`src/rtl/ifft_pkg.sv`:
```
`default_nettype none
// ============================================================================
//  Module   : ifft_pkg
//  Purpose  : Shared constants, FILL/DRAIN state encoding and the 4-bit
//             bit-reverse helper for the 16-point IFFT output path.
//  Ports    : none (package)
//  Revision : 1.0 - initial release
// ============================================================================
package ifft_pkg;

   // Data path geometry of the 16-point, 16-bit IFFT core.
   localparam int IFFT_DATA_W   = 16;
   localparam int IFFT_N_POINTS = 16;
   localparam int IFFT_ADDR_W   = 4;

   // Reorder buffer state encoding (binary, single bit).
   localparam logic [0:0] ST_FILL  = 1'b0;
   localparam logic [0:0] ST_DRAIN = 1'b1;

   // {b3,b2,b1,b0} -> {b0,b1,b2,b3}
   function automatic logic [3:0] bitrev4(input logic [3:0] a);
      return {a[0], a[1], a[2], a[3]};
   endfunction

endpackage
`default_nettype wire

```
`src/rtl/ifft_addr_mux.sv`:
```
`default_nettype none
// ============================================================================
//  Module   : ifft_addr_mux
//  Purpose  : Two-way address select shared by the IFFT memories.
//             sel=0 passes addr0, sel=1 passes addr1.
//  Ports    : sel   - select (input)
//             addr0 - address used when sel=0 (input)
//             addr1 - address used when sel=1 (input)
//             addr  - selected address (output)
//  Revision : 1.0 - initial release
// ============================================================================
module ifft_addr_mux #(
   parameter int ADDR_W = 4
) (
   input  logic              sel,
   input  logic [ADDR_W-1:0] addr0,
   input  logic [ADDR_W-1:0] addr1,
   output logic [ADDR_W-1:0] addr
);

   assign addr = sel ? addr1 : addr0;

endmodule
`default_nettype wire

```
`src/rtl/ifft_bitrev4.sv`:
```
`default_nettype none
// ============================================================================
//  Module   : ifft_bitrev4
//  Purpose  : Combinational 4-bit bit-reverse used to form the write address
//             of the IFFT reorder buffer.
//  Ports    : a - natural 4-bit index (input)
//             y - bit-reversed index (output)
//  Revision : 1.0 - initial release
// ============================================================================
module ifft_bitrev4
   import ifft_pkg::*;
(
   input  logic [3:0] a,
   output logic [3:0] y
);

   assign y = bitrev4(a);

endmodule
`default_nettype wire

```
`src/rtl/ifft_reorder_buf.sv`:
```
`default_nettype none
// ============================================================================
//  Module   : ifft_reorder_buf
//  Purpose  : Output reorder buffer for the 16-point IFFT. A frame arriving
//             in butterfly order is written at bit-reversed addresses and
//             then streamed out in natural order 0..15. One 16-entry bank,
//             so fill and drain alternate.
//  Ports    : clk       - clock, rising edge
//             rst       - synchronous active-high reset
//             in_valid  - input sample present
//             in_ready  - buffer accepts a sample (high in FILL)
//             in_re/im  - input sample components
//             out_valid - output sample present (high in DRAIN)
//             out_ready - downstream accepts the sample
//             out_re/im - output sample components (0 when not valid)
//             out_last  - marks sample index 15
//             busy      - high while draining
//  Revision : 1.0 - initial release
// ============================================================================
module ifft_reorder_buf
   import ifft_pkg::*;
#(
   parameter int DATA_W   = IFFT_DATA_W,
   parameter int N_POINTS = IFFT_N_POINTS,
   parameter int ADDR_W   = IFFT_ADDR_W
) (
   input  logic              clk,
   input  logic              rst,
   input  logic              in_valid,
   output logic              in_ready,
   input  logic [DATA_W-1:0] in_re,
   input  logic [DATA_W-1:0] in_im,
   output logic              out_valid,
   input  logic              out_ready,
   output logic [DATA_W-1:0] out_re,
   output logic [DATA_W-1:0] out_im,
   output logic              out_last,
   output logic              busy
);

   localparam logic [ADDR_W-1:0] LAST_IDX = ADDR_W'(N_POINTS - 1);

   logic [0:0]          state;
   logic [ADDR_W-1:0]   wr_cnt;
   logic [ADDR_W-1:0]   rd_cnt;
   logic [ADDR_W-1:0]   wr_addr;
   logic [ADDR_W-1:0]   mem_addr;
   logic                in_fire;
   logic                out_fire;
   logic                draining;
   logic [2*DATA_W-1:0] rd_word;

   // Sample storage; contents are not reset (a frame always rewrites all
   // 16 entries before it is read).
   logic [2*DATA_W-1:0] mem [N_POINTS];

   assign draining  = (state == ST_DRAIN);
   assign in_ready  = !draining;
   assign out_valid = draining;
   assign busy      = draining;
   assign in_fire   = in_valid && in_ready;
   assign out_fire  = out_valid && out_ready;

   ifft_bitrev4 u_bitrev (
      .a (wr_cnt),
      .y (wr_addr)
   );

   // One address port: bit-reversed write address while filling,
   // natural read address while draining.
   ifft_addr_mux #(
      .ADDR_W (ADDR_W)
   ) u_addr_mux (
      .sel   (draining),
      .addr0 (wr_addr),
      .addr1 (rd_cnt),
      .addr  (mem_addr)
   );

   // Control: state and counters.
   always_ff @(posedge clk) begin
      if (rst) begin
         state  <= ST_FILL;
         wr_cnt <= '0;
         rd_cnt <= '0;
      end else begin
         case (state)
            ST_FILL: begin
               if (in_fire) begin
                  wr_cnt <= wr_cnt + 1'b1;
                  if (wr_cnt == LAST_IDX) begin
                     state  <= ST_DRAIN;
                     rd_cnt <= '0;
                  end
               end
            end
            default: begin
               if (out_fire) begin
                  rd_cnt <= rd_cnt + 1'b1;
                  if (rd_cnt == LAST_IDX) begin
                     state <= ST_FILL;
                  end
               end
            end
         endcase
      end
   end

   // Memory write; in_fire implies FILL, so mem_addr is the write address.
   always_ff @(posedge clk) begin
      if (!rst && in_fire) begin
         mem[mem_addr] <= {in_re, in_im};
      end
   end

   // Read straight from the register array, no pipeline stage.
   assign rd_word = mem[mem_addr];

   always_comb begin
      out_re   = '0;
      out_im   = '0;
      out_last = 1'b0;
      if (out_valid) begin
         out_re   = rd_word[2*DATA_W-1:DATA_W];
         out_im   = rd_word[DATA_W-1:0];
         out_last = (rd_cnt == LAST_IDX);
      end
   end

endmodule
`default_nettype wire

```
`config.mk`:
```
export PLATFORM = asap7
export DESIGN_NAME = ifft_reorder_buf
export DESIGN_NICKNAME = d
export VERILOG_FILES = /design/src/rtl/ifft_pkg.sv /design/src/rtl/ifft_addr_mux.sv /design/src/rtl/ifft_bitrev4.sv /design/src/rtl/ifft_reorder_buf.sv
export SDC_FILE = /design/constraint.sdc
export NUM_CORES = 1
export LEC_CHECK = 0
export BUFFER_PORTS_ARGS = -buffer_cell BUFx3_ASAP7_75t_R
export CORE_MARGIN = 1
export CORE_UTILIZATION = 49
export CORNER = WC
export CTS_BUF_LIST = BUFx4_ASAP7_75t_R BUFx8_ASAP7_75t_R
export DETAILED_ROUTE_END_ITERATION = 12
export GPL_TIMING_DRIVEN = 1
export PLACE_DENSITY = 0.67
export SYNTH_ARGS = -nofsm -noshare
export SYNTH_HDL_FRONTEND = slang
export SYNTH_SLANG_ARGS = --single-unit
export TNS_END_PERCENT = 1
```
`constraint.sdc`:
```
# times in ps, capacitances in fF
create_clock -name clk -period 980 [get_ports clk]
set_input_delay 245 -clock clk [delete_from_list [all_inputs] [get_ports clk]]
set_output_delay 245 -clock clk [all_outputs]
set_load 5 [all_outputs]
```
==> impl_metrics.py, run 1 <==
metrics = {
    "finish": {
        "design_area_um2": 353.2,
        "area_growth_pct": 6.157,
        "drive_gt1_share_pct": 24.85,
        "n_antenna_cell": 0,
        "finalNetCount": 2463,
    },
    "clock_tree": {
        "clockBufferDepth": 3,
        "clkSlewWorstSetupHoldPaths_ps": 23,
        "clock_latency_ps": 127,
        "cts.sink_count": 521,
        "cts_root_buf": "BUFx8",
        "cts-buffers-inserted": 68,
        "htree_levels": 3,
        "cts_tree": "done",
    },
    "routing": {
        "wl_m4_um": 762,
        "routed-via-count": 21963,
        "dr_wl_m3_um": 3651,
        "m2Wirelength_um": 2926,
        "drtPass1Iterations": 4,
        "drtAntennaViolNets": 0,
        "finalWirelength_um": 7539,
        "wl_per_cell_um": 2.780,
        "avgViaCountPerCell": 8.098,
        "drc_errors": 0,
        "drtIter0Drc": 503,
    },
    "worst_setup_path": {
        "critPathRequiredTime_ps": 735,
        "path_max_fanout": 18,
        "crit_arrival_ps": 714,
        "cp-end-kind": "output port",
        "start_kind": "flip-flop",
        "crit_type": "flip-flop to output port",
    },
    "status": {
        "outcome": "completed",
    },
    "timing": {
        "fin_crit_sh_pct": 97.81,
        "finalCriticalPeriod_ps": 958.6,
        "worst_pin_slew_ps": 269.1,
        "fmax_mhz": 1043,
        "maxSlewViolCount": 0,
        "setup_viol": 0,
        "slew_headroom_pct": 15.90,
        "fin_setup_tns_ps": 0,
        "skew_ps": 9.706,
        "timing_hold_violations_final": 0,
    },
    "synthesis": {
        "synth_top_area_share_pct": 45.67,
        "synth_flop_cell": "DFFHQNx1",
        "synth-seq-cells": 521,
        "synth_cells": 2440,
        "ys_types": 33,
        "syn_area_per_cell_um2": 0.1363,
        "synth_seq_area_share_pct": 45.67,
        "synth_top_cell_by_area": "DFFHQNx1",
        "synth_area_leaders": "DFFHQNx1 46%, AO21x1 10%, NOR2x1 9.4%",
        "synth_fp_nets": 2476,
        "synth_warnings": 1,
        "syn-cell-area_um2": 332.7,
        "ys_async_sr_fraction_pct": 0,
    },
    "floorplanning": {
        "ios": 72,
        "fp.dieH_um": 28.06,
        "start_util_pct": 49.31,
        "die_x_um": 28.06,
        "num_rows": 96,
        "core_area_um2": 674.6,
        "die_area_um2": 787.1,
    },
    "flow_run": {
        "drv_cap": 0,
    },
    "power": {
        "ir_drop_uv": 1244,
        "leakagePower_nw": 4659,
        "power_density_nw_per_um2": 3440,
    },
    "placed_design": {
        "dp_hpwl_um": 4527,
        "place_congestion": 0.5637,
        "placed_area_um2": 334.2,
        "port_buffers": 71,
    },
    "hold_path": {
        "hold_class": "flip-flop to flip-flop",
    },
    "global_route": {
        "grt_pass1_vias": 19940,
        "grt-ovfl-total": 0,
        "grt_max_degree": 65,
        "grt_pass1_wl_um": 11220,
        "grt_util_all_layers_pct": 11.18,
    },
}
[logic make-up (layout without fill, tap and decap cells)]
logic type	Yosys count	in the layout	synth area share (%)
AND/OR/NAND/NOR	664	664	17.69
buffers and inverters	365	394	7.161
AO/OA/AOI/OAI	888	890	29.38
XOR/XNOR	2	2	0.09642
flip-flops	521	521	45.67
[metal layers]
| layer | vias up | global-route usage, % | share of wire (%) |
|---|---|---|---|
| M4 | 159 | 2.256 | 10 |
| M7 | - | 0 | 0.040 |
| M1 | 8355 | - | - |
| M3 | 1273 | 22.95 | 48 |
| M5 | 2 | 2.446 | 2.6 |
| M6 | 2 | 0 | 0 |
| M2 | 12172 | 26.75 | 39 |
[critical path, cell delays in order (launching register included)]
cell and delay (ps):
DFFHQNx2 114, BUFx3 50, BUFx6f 28, NOR2x2 16
AO32x2 106, AO22x1 60, AO221x1 52, AO222x2 68
AO221x1 49, BUFx3 40
[power breakdown]
part	internal [mW]	switching (mW)
clock network	0.265	0.176
registers	0.580	0.0339
logic	0.0927	0.0625
total	0.938	0.272
[cells in the final DEF, fill, tap and decap left out, drive strengths merged, types with 33 or more instances in the layout]
master	instances
DFFHQN	521
AO21	390
NOR2	360
BUF	250
OA21	170
NAND2	169
INV	143
OA22	66
OAI22	64
AO221	63
AND2	44
OAI21	35
OR2	34
AOI21	33
[repair_timing]
action | in CTS | in global routing
hold buffers | 0 | 0
endpoints found under the setup margin | 32 | 32
gates cloned | 0 | 2
gates resized for setup | 9 | 5
setup buffers | 0 | 4
[sequential cells by signal (all words and copies together), names as in the netlist]
name / flops
busy: 1
wr_cnt: 4
rd_cnt: 4
mem: 512
[cells in the mapped netlist (43+ instances only)]
library cell and instances:
AND2x2 44, AO21x1 390, AO221x1 63, BUFx2 176, BUFx3 43, DFFHQNx1 521
INVx1 138, NAND2x1 167, NOR2x1 359, OA21x2 169, OA22x2 66, OAI22x1 64
[through the flow]
| step | util [%] | worst slack [ps] | power [mW] | cells | hold WS (ps) |
|---|---|---|---|---|---|
| 2_1_floorplan | - | 214.8 | 0.7673 | 2440 | 94.15 |
| 3_3_place_gp | 49.54 | 86.88 | 0.7866 | 2592 | 96.10 |
| 3_5_place_dp | 49.54 | 78.51 | 0.7881 | 2592 | 96.17 |
| 4_1_cts | 52.25 | -2.440 | 1.217 | 2706 | 96.97 |
| 5_1_grt | 52.35 | -3.265 | 1.246 | 2712 | 99.51 |
| 6_report | 52.35 | 21.45 | 1.215 | 2712 | 96.94 |
[final timing paths]
check,start,endpoint,slack (ps),cells after the start
max,busy,out_re[3],21,9
min,mem[14][31],mem[14][31],97,2
max reg2reg,busy,mem[15][24],171,9
min reg2reg,mem[14][31],mem[14][31],97,2
[final cells by class]
type	count	area, um^2
clock buffer	109	17.39
clock inverter	5	0.5832
fill	3200	321.5
inverter	139	6.153
multi-input combinational	1556	157.4
sequential	521	151.9
tap	241	7.028
timing repair buffer	141	12.68
(Power assumes the default switching activity.)
==> inputs of run 2 (changes only) <==
CELL_PAD_IN_SITES_DETAIL_PLACEMENT = 2   (was unset)
CELL_PAD_IN_SITES_GLOBAL_PLACEMENT = 2   (was unset)
CORE_UTILIZATION = 47   (was 49)
PLACE_DENSITY = unset   (was 0.67)
PLACE_DENSITY_LB_ADDON = 0.1   (was unset)
==> run 2 against run 1 <==
- worst hold slack improved by 0.39 ps
- cell count about the same
- power decreased by 0.21%
- fmax decreased by 0.23%
- sequential power about the same
- non-clock buffer count decreased by 1
==> impl_metrics.py, run 2 (same netlist as run 1, synthesis figures left out) <==
metrics = {
    "timing": {
        "finalCriticalPeriod_ps": 960.7,
        "maxSlewViolCount": 0,
        "grt_setup_unrepaired": "yes",
        "timing_hold_violations_final": 0,
        "skew_ps": 7.881,
        "fin_crit_sh_pct": 98.03,
        "fmax_mhz": 1041,
        "worst_pin_slew_ps": 263.2,
        "setup_viol": 0,
        "slew_headroom_pct": 17.75,
    },
    "power": {
        "ir_drop_uv": 1692,
        "power_density_nw_per_um2": 3441,
        "leakagePower_nw": 4649,
        "total_power_mw": 1.212,
    },
    "global_route": {
        "grt_util_all_layers_pct": 12.63,
        "grt_pass1_wl_um": 12930,
        "grt_util_m2_pct": 27.97,
        "grt-ovfl-total": 0,
        "m3_usage_pct": 28.05,
        "grt-busiest-layer": "M3",
        "grt_util_m4_pct": 2.356,
        "grt_pass1_vias": 21986,
        "grt_max_degree": 65,
    },
    "floorplanning": {
        "die_area_um2": 818.2,
        "num_rows": 98,
        "die_x_um": 28.61,
        "start_util_pct": 47.32,
        "ios": 72,
        "core_area_um2": 703.0,
        "fp.dieH_um": 28.61,
    },
    "routing": {
        "drtIter0Drc": 573,
        "drtPass1Iterations": 4,
        "avgViaCountPerCell": 8.276,
        "routed-via-count": 22429,
        "drtAntennaViolNets": 0,
        "wl_per_cell_um": 3.231,
        "finalWirelength_um": 8757,
        "drc_errors": 0,
    },
    "worst_setup_path": {
        "cp-end-kind": "output port",
        "critPathRequiredTime_ps": 735,
        "crit_arrival_ps": 716,
        "path_max_fanout": 35,
        "start_kind": "flip-flop",
        "crit_type": "flip-flop to output port",
    },
    "clock_tree": {
        "cts.sink_count": 521,
        "clock_latency_ps": 126,
        "ctsHoldBuffers": 0,
        "clkSlewWorstSetupHoldPaths_ps": 22,
        "cts-buffers-inserted": 68,
        "htree_levels": 3,
        "cts_tree": "done",
        "cts_root_buf": "BUFx8",
        "clockBufferDepth": 3,
    },
    "finish": {
        "fin_cells": 2710,
        "fill_cells": 4309,
        "finalNetCount": 2460,
        "layout_commonest_cell": "DFFHQNx1",
        "area_growth_pct": 5.882,
        "regMostFlops": "mem",
        "top_regs": "mem: 512 flops, rd_cnt: 4 flops, wr_cnt: 4 flops",
        "n_antenna_cell": 0,
        "largest_reg_flops": 512,
        "drive_gt1_share_pct": 24.59,
        "final_cell_mix": "520 x DFFHQNx1, 389 x AO21x1, 359 x NOR2x1",
    },
    "placed_design": {
        "port_buffers": 71,
        "dp_cells": 2598,
        "dp_hpwl_um": 5561,
        "place_congestion": 0.5645,
    },
    "status": {
        "outcome": "completed",
    },
    "hold_path": {
        "hold_class": "flip-flop to flip-flop",
    },
    "flow_run": {
        "drv_cap": 0,
    },
}
run 2: cell type report:
type	count	area, um^2	area share [%]
Clock buffer	107	16.97	4.818
Clock inverter	3	0.1895	0.05381
Inverter	139	6.153	1.747
Multi-Input combinational cell	1554	157.0	44.58
Sequential cell	521	151.9	43.13
Tap cell	246	7.173	2.036
Timing Repair Buffer	140	12.79	3.630
run 2: power by group:
part	internal, mW	total [mW]	switching, mW
combinational	0.0928	0.162	0.0665
sequential	0.580	0.617	0.0349
clock	0.258	0.434	0.176
run 2: routing by layer:
layer / wire [um] / share of wire (%) / up-vias
M5: 205 / 2.3 / 0
M6: 0 / 0 / 0
M4: 602 / 6.9 / 146
M1: - / - / 8339
M7: 0 / 0 / -
M3: 4560 / 52 / 928
M2: 3388 / 39 / 13016
run 2: path summary, 6_finish.rpt:
check | slack (ps) | depth (start not counted) | start | end
max | 19 | 8 | busy | out_re[1]
min | 97 | 2 | mem[12][5] | mem[12][5]
max reg2reg | 263 | 9 | busy | mem[14][20]
min reg2reg | 97 | 2 | mem[12][5] | mem[12][5]
run 2: critical path, stage by stage (launching register included):
cell and delay, ps:
DFFHQNx2 110, BUFx3 42, NOR2x2 16, AO32x2 127
AO22x1 71, AO221x1 54, AO222x2 68, AO221x1 51
BUFx3 42
run 2: repair_timing:
action	4_1_cts	5_1_grt
resized for setup	3	4
endpoints found under the setup margin	32	32
cloned	0	0
setup buffers	0	2
run 2: through the flow:
stage               cell area (um^2)  TNS [ps]  worst slack (ps)  hold WS [ps]  utilization (%)
global placement               334.8         0             114.1         96.14            47.62
global route                   352.3    -13.09            -3.303         100.8            50.11
finish                         352.3         0             19.27         97.33            50.11
detailed placement             334.8         0             106.6         96.41            47.62
floorplan                      332.7         0             214.8         94.15                -
CTS                            352.0         0             3.980         97.67            50.07
==> inputs of run 3 (changes only) <==
CORE_MARGIN = 1.2   (was 1)
CORE_UTILIZATION = 44   (was 47)
clock period = 1040 ps   (was 980 ps; I/O delays follow)
==> run 3 against run 2 <==
- first-iteration DRC count fell by 18%
- cell count fell by 0.11%
- via count fell by 0.87%
- clock skew down 1.1 ps
- utilization decreased by 3.1 points
- setup slack improved by 14 ps
- sequential cell count is the same
- register-to-register slack better by 53 ps
- sequential power is 5.8% lower
- combinational power shrank 7%
- critical path depth increased by 1
==> impl_metrics.py, run 3 (same netlist as run 1, synthesis figures left out) <==
metrics = {
    "finish": {
        "final_cell_mix": "521 x DFFHQNx1, 389 x AO21x1, 359 x NOR2x1",
        "finalNetCount": 2454,
        "regMostFlops": "mem",
        "multiInputGateArea_um2": 157.0,
        "layout_commonest_cell": "DFFHQNx1",
        "n_antenna_cell": 0,
        "largest_reg_flops": 512,
        "fill_cells": 4505,
        "utilization_pct": 46.98,
        "regArea_um2": 151.9,
        "top_regs": "mem: 512 flops, rd_cnt: 4 flops, wr_cnt: 4 flops",
        "drive_gt1_share_pct": 24.25,
        "area_growth_pct": 5.645,
    },
    "timing": {
        "maxSlewViolCount": 0,
        "fmax_mhz": 993.3,
        "finalCriticalPeriod_ps": 1007,
        "slew_headroom_pct": 18.40,
        "setup_viol": 0,
        "timing_hold_violations_final": 0,
        "fin_setup_tns_ps": 0,
        "fin_crit_sh_pct": 96.80,
        "skew_ps": 6.779,
        "grt_setup_unrepaired": "no",
        "worst_pin_slew_ps": 261.1,
    },
    "routing": {
        "routed-via-count": 22233,
        "finalWirelength_um": 8356,
        "drtIter0Drc": 472,
        "wl_per_cell_um": 3.087,
        "drtAntennaViolNets": 0,
        "drtPass1Iterations": 4,
        "drc_errors": 0,
        "avgViaCountPerCell": 8.213,
    },
    "clock_tree": {
        "htree_levels": 3,
        "cts.sink_count": 521,
        "cts_resized": 0,
        "cts_tree": "done",
        "clkSlewWorstSetupHoldPaths_ps": 22,
        "cts_setup_buffers": 0,
        "cts-buffers-inserted": 69,
        "clock_latency_ps": 126,
        "ctsHoldBuffers": 0,
        "clockBufferDepth": 3,
        "cts_root_buf": "BUFx8",
    },
    "flow_run": {
        "drv_cap": 0,
    },
    "worst_setup_path": {
        "path_delay_family": "compound AO/OA/AOI/OAI gates",
        "crit_type": "flip-flop to output port",
        "critPathRequiredTime_ps": 780,
        "slowest_stage": "DFFHQNx1",
        "start_kind": "flip-flop",
        "worstSetupStartpoint": "busy",
        "crit_chain": "BUFx6f, AND2x2, AO32x2, BUFx5, AO22x1, AO221x1, AO222x2, AO221x1, BUFx3",
        "cp-end-kind": "output port",
        "r2r-start": "busy",
        "crit_arrival_ps": 747,
        "critPathMaxStageDelay_ps": 98,
        "crit_cells": 9,
        "crit_top_cell": "AO221x1",
        "path_buf_inv": 3,
        "path_max_fanout": 25,
        "worstRegToRegCells": 9,
    },
    "floorplanning": {
        "ios": 72,
        "die_x_um": 29.90,
        "fp.dieH_um": 29.90,
        "die_area_um2": 893.8,
        "core_area_um2": 748.1,
        "start_util_pct": 44.47,
        "num_rows": 101,
    },
    "hold_path": {
        "whs_path_depth": 2,
        "hold_class": "flip-flop to flip-flop",
        "hp-start": "mem[12][22]",
    },
    "global_route": {
        "grt_pass1_vias": 21448,
        "grt_pass1_wl_um": 12380,
        "grt_max_degree": 45,
        "grt-ovfl-total": 0,
        "grt_util_all_layers_pct": 11.02,
    },
    "placed_design": {
        "port_buffers": 71,
        "dp_hpwl_um": 5208,
        "place_congestion": 0.5682,
    },
    "status": {
        "outcome": "completed",
    },
    "power": {
        "ir_drop_uv": 1640,
        "power_density_nw_per_um2": 3208,
        "leakagePower_nw": 4632,
    },
}
==> run 3: area by class of cell <==
| type | count | share of cell area [%] |
|---|---|---|
| Timing Repair Buffer | 133 | 3.563 |
| Sequential cell | 521 | 43.23 |
| Tap cell | 253 | 2.099 |
| Clock buffer | 99 | 4.534 |
| Inverter | 139 | 1.751 |
| Multi-Input combinational cell | 1554 | 44.67 |
| Clock inverter | 8 | 0.1618 |
==> run 3: worst paths after layout <==
path                 endpoint  slack, ps
hold reg to reg   mem[12][22]         98
setup reg to reg   mem[15][4]        316
setup / recovery   out_im[10]         33
hold / removal    mem[12][22]         98
==> run 3: tightest hold or removal path, cell delays in order (launching register included) <==
cell and delay, ps:
DFFHQNx1 72, INVx1 15, AO21x1 31
==> run 3: power breakdown <==
group | internal [mW] | switching (mW) | leakage (nW)
clock | 0.230 | 0.166 | 304
sequential | 0.547 | 0.0325 | 1690
combinational | 0.0872 | 0.0599 | 2630
==> run 3: metal layers <==
metal  part of all wire (%)  vias up  wire [um]  global-route usage [%]
M1                        -     8323          -                       -
M2                       42    12907       3478                   25.45
M3                       50      847       4146                   23.45
M4                      6.7      154        561                   2.456
M5                      2.0        2        169                   2.067
M6                        0        0          0                       0
M7                        0        -          0                       0
==> run 3: metrics by stage <==
step / power (mW) / instance area (um^2) / setup WS [ps] / cells / hold WS, ps
after floorplan: 0.7233 / 332.7 / 259.8 / 2440 / 94.15
after global placement: 0.7419 / 334.9 / 162.7 / 2599 / 96.27
after detailed placement: 0.7453 / 334.9 / 154.2 / 2599 / 97.25
after CTS: 1.133 / 351.4 / 13.59 / 2706 / 98.10
after global routing: 1.160 / 351.5 / 8.303 / 2707 / 98.33
final: 1.127 / 351.5 / 33.23 / 2707 / 97.83
